<file path="config.mk">
export PLATFORM = asap7
export DESIGN_NAME = cape_et_sched
export DESIGN_NICKNAME = d
export VERILOG_FILES = /design/src/rtl/cape_sched_pkg.sv /design/src/rtl/sc_ones_ctr.sv /design/src/rtl/cape_et_sched.sv
export SDC_FILE = /design/constraint.sdc
export NUM_CORES = 1
export LEC_CHECK = 0
export ABC_CLOCK_PERIOD_IN_PS = 320
export BUFFER_PORTS_ARGS = -buffer_cell BUFx4_ASAP7_75t_R
export CAP_MARGIN = 20
export CORE_ASPECT_RATIO = 0.6
export CORE_UTILIZATION = 45
export CORNER = BC
export CTS_BUF_LIST = BUFx4_ASAP7_75t_R BUFx8_ASAP7_75t_R
export CTS_CLUSTER_DIAMETER = 15
export DETAILED_ROUTE_END_ITERATION = 10
export GPL_TIMING_DRIVEN = 0
export PLACE_DENSITY = 0.75
export SLEW_MARGIN = 25
export SYNTH_ARGS = -nofsm -noshare
export SYNTH_HDL_FRONTEND = slang
export SYNTH_HIERARCHICAL = 1
export SYNTH_MINIMUM_KEEP_SIZE = 0
export SYNTH_SLANG_ARGS = --single-unit
</file>
<file path="constraint.sdc">
# times in ps, capacitances in fF
create_clock -name clk -period 320 [get_ports clk]
set_clock_uncertainty 5 [all_clocks]
set_input_delay 48 -clock clk [delete_from_list [all_inputs] [get_ports clk]]
set_output_delay 48 -clock clk [all_outputs]
set_load 0.5 [all_outputs]
</file>
<file path="src/rtl/cape_sched_pkg.sv">
// cape_sched_pkg: shared state encoding and field-width helper for the ET scheduler
package cape_sched_pkg;
  typedef enum logic [1:0] {IDLE, CLEAR, RUN, RESULT} sched_state_t;
  function automatic int calc_cw(input int width, input int num_inputs);
    return width * num_inputs + 1;
  endfunction
endpackage

</file>
<file path="src/rtl/sc_ones_ctr.sv">
// sc_ones_ctr: saturating up-counter with synchronous clear and enable
module sc_ones_ctr #(
  parameter int CW = 9
) (
  input  logic          clk,
  input  logic          rst_n,
  input  logic          clr,
  input  logic          en,
  output logic [CW-1:0] cnt
);
  logic [CW-1:0] cnt_q, cnt_d;
  always_comb cnt_d = clr ? '0 : (en && !(&cnt_q)) ? cnt_q + 1'b1 : cnt_q;
  always_ff @(posedge clk or negedge rst_n)
    if (!rst_n) cnt_q <= '0;
    else        cnt_q <= cnt_d;
  assign cnt = cnt_q;
endmodule

</file>
<file path="src/rtl/cape_et_sched.sv">
// cape_et_sched: runs one early-termination SC job at a time and counts the generator's ones
module cape_et_sched
  import cape_sched_pkg::*;
#(
  parameter int WIDTH      = 4,
  parameter int NUM_INPUTS = 2,
  localparam int CW        = calc_cw(WIDTH, NUM_INPUTS)
) (
  input  logic                        clk,
  input  logic                        rst_n,
  input  logic                        in_valid,
  output logic                        in_ready,
  input  logic [NUM_INPUTS*WIDTH-1:0] in_Bxs,
  input  logic [WIDTH-1:0]            in_trunc,
  output logic                        gen_clr_n,
  output logic [NUM_INPUTS*WIDTH-1:0] gen_Bxs,
  output logic [WIDTH-1:0]            gen_trunc,
  input  logic                        gen_done,
  input  logic [NUM_INPUTS-1:0]       gen_Xs,
  output logic                        out_valid,
  input  logic                        out_ready,
  output logic [NUM_INPUTS*CW-1:0]    out_cnts,
  output logic [CW-1:0]               out_len,
  output logic                        out_timeout
);
  localparam int NB = WIDTH * NUM_INPUTS;
  localparam logic [CW-1:0] LEN_MAX = {1'b1, {NB{1'b0}}};
  sched_state_t state_q, state_d;
  logic [NB-1:0] bxs_q, bxs_d;
  logic [WIDTH-1:0] trunc_q, trunc_d;
  logic clr_n_q, clr_n_d, timeout_q, timeout_d, start, cnt_en;
  always_comb begin
    state_d   = state_q;
    bxs_d     = bxs_q;
    trunc_d   = trunc_q;
    timeout_d = timeout_q;
    start     = 1'b0;
    cnt_en    = 1'b0;
    case (state_q)
      IDLE: if (in_valid) begin
        state_d   = CLEAR;
        bxs_d     = in_Bxs;
        trunc_d   = in_trunc;
        timeout_d = 1'b0;
        start     = 1'b1;
      end
      CLEAR: state_d = RUN;
      // gen_done takes priority over the length limit
      RUN: if (gen_done) begin
        state_d   = RESULT;
        timeout_d = 1'b0;
      end else if (out_len == LEN_MAX) begin
        state_d   = RESULT;
        timeout_d = 1'b1;
      end else cnt_en = 1'b1;
      RESULT: state_d = out_ready ? IDLE : RESULT;
      default: state_d = IDLE;
    endcase
    clr_n_d = (state_d != CLEAR);
  end
  always_ff @(posedge clk or negedge rst_n)
    if (!rst_n) begin
      state_q   <= IDLE;
      bxs_q     <= '0;
      trunc_q   <= '0;
      clr_n_q   <= 1'b0;
      timeout_q <= 1'b0;
    end else begin
      state_q   <= state_d;
      bxs_q     <= bxs_d;
      trunc_q   <= trunc_d;
      clr_n_q   <= clr_n_d;
      timeout_q <= timeout_d;
    end
  for (genvar i = 0; i < NUM_INPUTS; i++) begin : g_ctr
    sc_ones_ctr #(.CW(CW)) u_ctr (
      .clk(clk), .rst_n(rst_n), .clr(start), .en(cnt_en && gen_Xs[i]),
      .cnt(out_cnts[i*CW +: CW])
    );
  end
  sc_ones_ctr #(.CW(CW)) u_len (
    .clk(clk), .rst_n(rst_n), .clr(start), .en(cnt_en), .cnt(out_len)
  );
  assign in_ready    = (state_q == IDLE);
  assign out_valid   = (state_q == RESULT);
  assign gen_clr_n   = clr_n_q;
  assign gen_Bxs     = bxs_q;
  assign gen_trunc   = trunc_q;
  assign out_timeout = timeout_q;
endmodule

</file>
==> summary.md, run 1 <==
| Metric | Value |
|---|---|
| Seq cells post-synth | 43 |
| Post-synthesis average cell area | about 0.14 um2 |
| Total of max-cap violations | 0 |
| Area Growth Syn to Fin | 28.8% |
| Overall Global Routing Usage | approximately 7.6% |
| Cts hold-fix bufs | 0 |
| Worst-Margin Slew | between 80 and 90 ps |
| Worst path required time | 345 ps |
| Inserted Diodes | 0 |
| Cells after synthesis | 250 |
| Slowest Stage Delay on Critical Path | between 50 and 60 ps |
| PwrDens | 18400 nW/um2 |
| Worst vdd ir | around 4.5 mV |
| Via density | roughly 6.8 |
| Slew HR | around 73% |
| Routed vias | ~2800 |
| Pre-CTS setup slack | 37.7 ps |
| Max Root-Sink Buffers | 2 |
| Final net count | 376 |
| Fmax | about 3500 MHz |
| Total setup buffers inserted after CTS | 0 |
| Core ar. | around 77 um2 |
| Post-route DRC | 0 |
| PostCTS Resize Cnt | 0 |
| Die area | between 100 and 150 um2 |
| Register area share after synthesis | 45.7% |
| CTS tree | done |
| GRT Residual Overflow | 0 |
| Placed Cells | 400 |
| Critical Path AT | between 300 and 400 ps |
| Synth warn | 35 |
| RSZ-0062 raised after global routing | false |
| Share of layout cells above drive strength 1 | between 30% and 40% |
| Layout Cells excl Fill | 408 |
| Vias in the first global route | around 2600 |
| Post-DP HPWL | between 500 and 600 um |
| Routed WL per cell | approximately 1.8 um |
| Fin Hold WS | 9.41 ps |
| IO Count | 62 |
| CP endpoint kind | flop |
| Origin of the worst min-delay path | out_ready |
| Post-Route Setup TNS | 0 ps |
| First-pass GRT wire length | roughly 1200 um |
| Final min period | just under 300 ps |
| FP Rows | 25 |
| RePlAce Congestion | between 0.5 and 0.6 |
| Worst setup margin | 31.2 ps |
| # clock sinks | 43 |
| Synth top area share | around 46% |
| DP Area | 45.0 um2 |
| Area leader, netlist | DFFASRHQNx1 |
| Tightest Hold Check Type | in -> reg |
| Initial core utilization | a little under half |
| Tcrit/Tclk final | around nine tenths |
| Critical path fanouts, max | 9 |
| Die width | ~13 um |
| Routed Antenna Nets | 0 |
| Crit path from | u_len/cnt[4] |
| First drt pass iteration count | 4 |
| Cell Area, Synth | roughly 36 um2 |
| Cts bufs inserted | 5 |
| Iter 0 DRT Violations | 51 |
| Critical path's slowest cell | DFFASRHQNx1 |
| CP Cell Sequence | INVx1 > OR2x2 > OR5x1 > OA211x2 > BUFx6f > AND2x4 > BUFx2 > INVx2 > OR5x1 > OA211x2 |
| Clock latency on the worst-skew pair | about 43 ps |
| Max-slew violation count | 0 |
| Final Hold Fails | 0 |
| Finished Core Util | approximately three fifths |
| Final WL | about 730 um |
| CTS H-tree lvls | 2 |
| Port-buffer cells | just over 60 |
| Worst r2r src | u_len/cnt[4] |
| Unique cell type count in the Yosys netlist | 27 |
| Clk pin slew, worst setup/hold paths | roughly 20 ps |
| Critical path class | reg -> reg |
| Synth area leaders | DFFASRHQNx1, INVx1, AOI211x1 |
| Startpoint types | flop |
| Clock Root Buffer | BUFx4 |
| Die H | between 8 and 9 um |
| R2R Setup Slk | between 30 and 40 ps |
| Overall power | ~0.85 mW |
| Outcome | completed |
| Largest net degree at the start of global routing | 44 |
| Final setup fails | 0 |
| Leakage power | between 20 and 25 nW |
| Finished Cell Area | between 40 and 50 um2 |
==> sequential cells by signal (all words and copies together), names as in the netlist <==
| register | count |
|---|---|
| u_len/cnt | 9 |
| gen_clr_n | 1 |
| gen_Bxs | 8 |
| gen_trunc | 4 |
| state_q | 2 |
| g_ctr.u_ctr/cnt | 18 |
| out_timeout | 1 |
==> metal layers <==
metal | track usage (%) | vias to the layer above | wire length (um)
M2 | 19.4 | 1534 | 309
M6 | 0 | 0 | 0
M5 | 2.10 | 0 | 22
M4 | 2.72 | 32 | 85
M1 | - | 1031 | -
M3 | 13.2 | 192 | 315
M7 | 0 | - | 0
==> cell type report <==
class	instances	area [um2]
plain buffers	12	1.20
clock buffers	7	0.787
clock inverters	1	0.102
fillers	409	31.3
inverters	52	2.32
multi-input cells	139	15.7
flip-flops and latches	43	16.3
well taps	50	1.46
tie cells	43	1.88
repair buffers	61	6.23
==> critical path: cells and delay by family (launching register included) <==
| kind | cells | cell delay [ps] |
|---|---|---|
| DFF | 1 | 59 |
| AOI/OAI and AO/OA | 2 | 46 |
| and+or+nand+nor | 4 | 93 |
| buffers and inverters | 4 | 68 |
==> worst paths after layout <==
check	endpoint	cells after the start
min	state_q[1]	2
max	g_ctr[0].u_ctr/cnt[6]	10
max reg2reg	g_ctr[0].u_ctr/cnt[6]	10
max in group asynchronous	u_len/cnt[2]	1
min in group asynchronous	gen_clr_n	1
min reg2reg	out_timeout	1
==> synthesized netlist by cell type, drive strengths merged <==
cell type and instances:
AOI221 4, AND4 12, BUF 12, AOI21 7
NOR2 12, OR2 9, OA211 13, DFFASRHQN 43
AND3 1, AO21 11, INV 52, AND2 13
AO221 1, TIEHI 4, AOI211 9, OR3 13
OR4 10, NOR3 9, OA21 5, OR5 10
==> cell families (layout without fill, tap and decap cells) <==
group,count (synthesis),after routing,share of synthesized area (%)
simple gates,89,89,26.1
buf+inv,64,133,9.86
compound gates,50,50,17.8
flops,43,43,45.7
other cells,4,43,0.491
==> power by group <==
group / leakage, nW / switching, mW / total [mW] / internal, mW
combinational: 17.7 / 0.164 / 0.382 / 0.218
clock: 0.690 / 0.0701 / 0.132 / 0.0616
sequential: 4.64 / 0.0750 / 0.332 / 0.257
==> cells in the final DEF, fill, tap and decap left out, types with 2 or more instances in the layout <==
master / instances
OR5x1: 10
AO21x1: 11
OR4x1: 6
AOI221x1: 4
AND2x4: 2
TIEHIx1: 43
AND4x2: 3
DFFASRHQNx1: 43
OR4x2: 4
OR2x2: 9
INVx1: 49
AOI21x1: 7
INVx2: 3
BUFx4: 67
OR3x2: 3
AOI211x1: 9
OA21x2: 5
BUFx6f: 4
NOR2x1: 12
OA211x2: 13
AND2x2: 11
BUFx3: 2
AND4x1: 9
NOR3x1: 9
OR3x1: 10
BUFx2: 6
Power figures use the tool's default switching activity.
==> run 2: changes to the inputs <==
- ABC_AREA: unset -> 1
- PLACE_DENSITY: 0.75 -> 0.74
==> run 2 against run 1 <==
  * Non-clock buffer count is 6 lower
  * Via count is 5.0% higher
  * Sequential power hardly changed
  * Worst hold slack worse by 0.91 ps
  * Setup slack better by 21 ps
  * Critical path type unchanged
  * Flip-flop and latch count stayed put
  * Global-route usage is 0.19 points lower
  * Combinational power is 35% higher
  * Core utilization is 1.9 points lower
  * Register-to-register slack better by 21 ps
==> summary.md, run 2 <==
| Metric | Value |
|---|---|
| Final Hold Fails | 0 |
| Total setup buffers inserted after CTS | 0 |
| First drt pass iteration count | 2 |
| CP endpoint kind | flop |
| Clock Root Buffer | BUFx4 |
| Tcrit/Tclk final | ~84% |
| Sequential power share | between 30% and 40% |
| Routed WL per cell | 1.64 um |
| Final WL | roughly 790 um |
| Tightest Hold Check Type | in -> reg |
| Clk pin slew, worst setup/hold paths | 22 ps |
| Slew HR | a little over 70% |
| Critical path fanouts, max | 7 |
| Iter 0 DRT Violations | 35 |
| RePlAce Congestion | about 0.54 |
| Port-buffer cells | 61 |
| Worst path required time | between 300 and 400 ps |
| Slowest Stage Delay on Critical Path | around 55 ps |
| Worst-Margin Slew | about 89 ps |
| M2 wire length | 374 um |
| Filler Cells Inserted | 497 |
| Clock power share | about an eighth |
| IO Count | 62 |
| Finished Cell Area | between 50 and 60 um2 |
| Cells after synthesis | 317 |
| Via density | around 6.1 |
| Max reg flops | 18 |
| Area Growth Syn to Fin | 25.1% |
| RSZ-0062 raised after global routing | false |
| Final min period | between 200 and 300 ps |
| Outcome | completed |
| M4 wire length | around 65 um |
| Cell Area, Synth | between 40 and 50 um2 |
| Finished Core Util | a little under three fifths |
| Vias in the first global route | 2639 |
| Max-slew violation count | 0 |
| DP Area | 50.6 um2 |
| Most frequent CP cell | NOR2x1 |
| Synth warn | 35 |
| Logic pwr share | around 53% |
| Post-route DRC | 0 |
| Clock latency on the worst-skew pair | between 40 and 50 ps |
| Die width | around 14 um |
| Synth area leaders | DFFASRHQNx1, NOR2x1, OAI21x1 |
| Top delay family on crit path | simple AND/OR/NAND/NOR gates |
| Cts hold-fix bufs | 0 |
| Die H | roughly 9.4 um |
| Synth top area share | between 30% and 40% |
| Startpoint types | flop |
| Layout Cells excl Fill | ~480 |
| Critical path class | reg -> reg |
| Area leader, netlist | DFFASRHQNx1 |
| GRT Residual Overflow | 0 |
| Commonest cells post-synth | INVx1, NOR2x1, DFFASRHQNx1 |
| Max Root-Sink Buffers | 2 |
| Leakage power | about 26 nW |
| Pint | about 0.57 mW |
| CP Cell Sequence | INVx1 > NOR2x1 > INVx1 > NOR2x1 > AOI21x1 > AND3x1 > INVx2 > AOI21x1 > NOR2x1 > NOR2x1 |
| Cts bufs inserted | 5 |
| PostCTS Resize Cnt | 0 |
| Core ar. | between 80 and 90 um2 |
| Critical Path AT | approximately 300 ps |
| Critical path's slowest cell | DFFASRHQNx1 |
| Post-DP HPWL | between 600 and 700 um |
| Post-synthesis average cell area | around 0.13 um2 |
| Unique cell type count in the Yosys netlist | 21 |
| Routed Antenna Nets | 0 |
| Net Sw Power | ~0.40 mW |
| Seq cells post-synth | 43 |
| Placed Cells | 471 |
| Worst Path Buf+Inv | 3 |
| FP Rows | 27 |
| Switching share of power | a little over 40% |
| Initial core utilization | a little under half |
| Die area | roughly 130 um2 |
| # clock sinks | 43 |
| Final net count | approximately 440 |
| Most frequent cells in the layout | INVx1, BUFx4, NOR2x1 |
| Fmax | ~3700 MHz |
| Overall Global Routing Usage | between 7 and 8% |
| CTS tree | done |
| Worst vdd ir | 4.48 mV |
| Routed vias | approximately 2900 |
| Post-Route Setup TNS | 0 ps |
| Top_reg_cell synth | DFFASRHQNx1 |
| Total of max-cap violations | 0 |
| Inserted Diodes | 0 |
| Synth async-reset ratio | between 90% and 100% |
| PwrDens | approximately 19000 nW/um2 |
| DR WL M3 | 325 um |
| Most common cell after layout, fill and taps aside | INVx1 |
| Final setup fails | 0 |
| Share of layout cells above drive strength 1 | 26.4% |
| Register area share after synthesis | between 30% and 40% |
| Cell with the most instances after synthesis | INVx1 |
| CTS H-tree lvls | 2 |
| First-pass GRT wire length | between 1000 and 1500 um |
| Largest net degree at the start of global routing | 44 |
==> run 2: power groups by stage <==
stage | combinational [mW] | sequential, mW | clock [mW]
after floorplan | 0.359 | 0.329 | 0
after global placement | 0.515 | 0.333 | 0
after detailed placement | 0.520 | 0.335 | 0
after CTS | 0.521 | 0.329 | 0.127
after global routing | 0.542 | 0.333 | 0.132
final | 0.517 | 0.329 | 0.123
==> run 2: cells by family after synthesis <==
logic type	share of synthesized area [%]
other	0.426
AOI/OAI and AO/OA	21.3
DFF	39.7
buffers and inverters	9.61
and+or+nand+nor	26.6
xor gates and xnor gates	2.34
==> run 2: layout make-up <==
type	instances	area, um2	area share [%]
timing repair buffer	61	6.23	12.1
tap	54	1.57	3.06
multi-input combinational	192	20.7	40.2
sequential	43	16.3	31.7
clock buffer	5	0.510	0.993
inverter	72	3.21	6.24
clock inverter	3	0.292	0.567
tie	43	1.88	3.66
buffer	6	0.744	1.45
==> run 2: worst paths after layout <==
check | startpoint | end | slack, ps | depth (start not counted)
worst max-delay path | u_len/cnt[6] | g_ctr[1].u_ctr/cnt[0] | 52 | 10
worst min-delay path | out_ready | state_q[0] | 8 | 2
worst max register to register | u_len/cnt[6] | g_ctr[1].u_ctr/cnt[0] | 52 | 10
worst min register to register | g_ctr[1].u_ctr/cnt[8] | g_ctr[1].u_ctr/cnt[8] | 44 | 1
max in group asynchronous | rst_n | u_len/cnt[8] | 275 | 1
min in group asynchronous | rst_n | g_ctr[1].u_ctr/cnt[6] | 9 | 1
==> run 2: per-layer routing <==
metal | up-vias | track usage [%] | part of all wire [%]
M7 | - | 0 | 0
M6 | 0 | 0 | 0
M5 | 0 | 1.84 | 2.7
M4 | 31 | 2.70 | 8.3
M3 | 156 | 12.3 | 41
M2 | 1608 | 19.6 | 48
M1 | 1134 | - | -
==> run 2: per-stage QoR <==
| step | hold WS (ps) | total power, mW | setup WS, ps |
|---|---|---|---|
| 3_3_place_gp | 44.1 | 0.848 | 57.8 |
| 5_1_grt | 5.75 | 1.01 | 38.6 |
| 4_1_cts | 6.91 | 0.977 | 52.4 |
| 2_1_floorplan | 26.1 | 0.688 | 78.9 |
| 3_5_place_dp | 44.7 | 0.855 | 56.3 |
| 6_report | 8.49 | 0.969 | 52.0 |
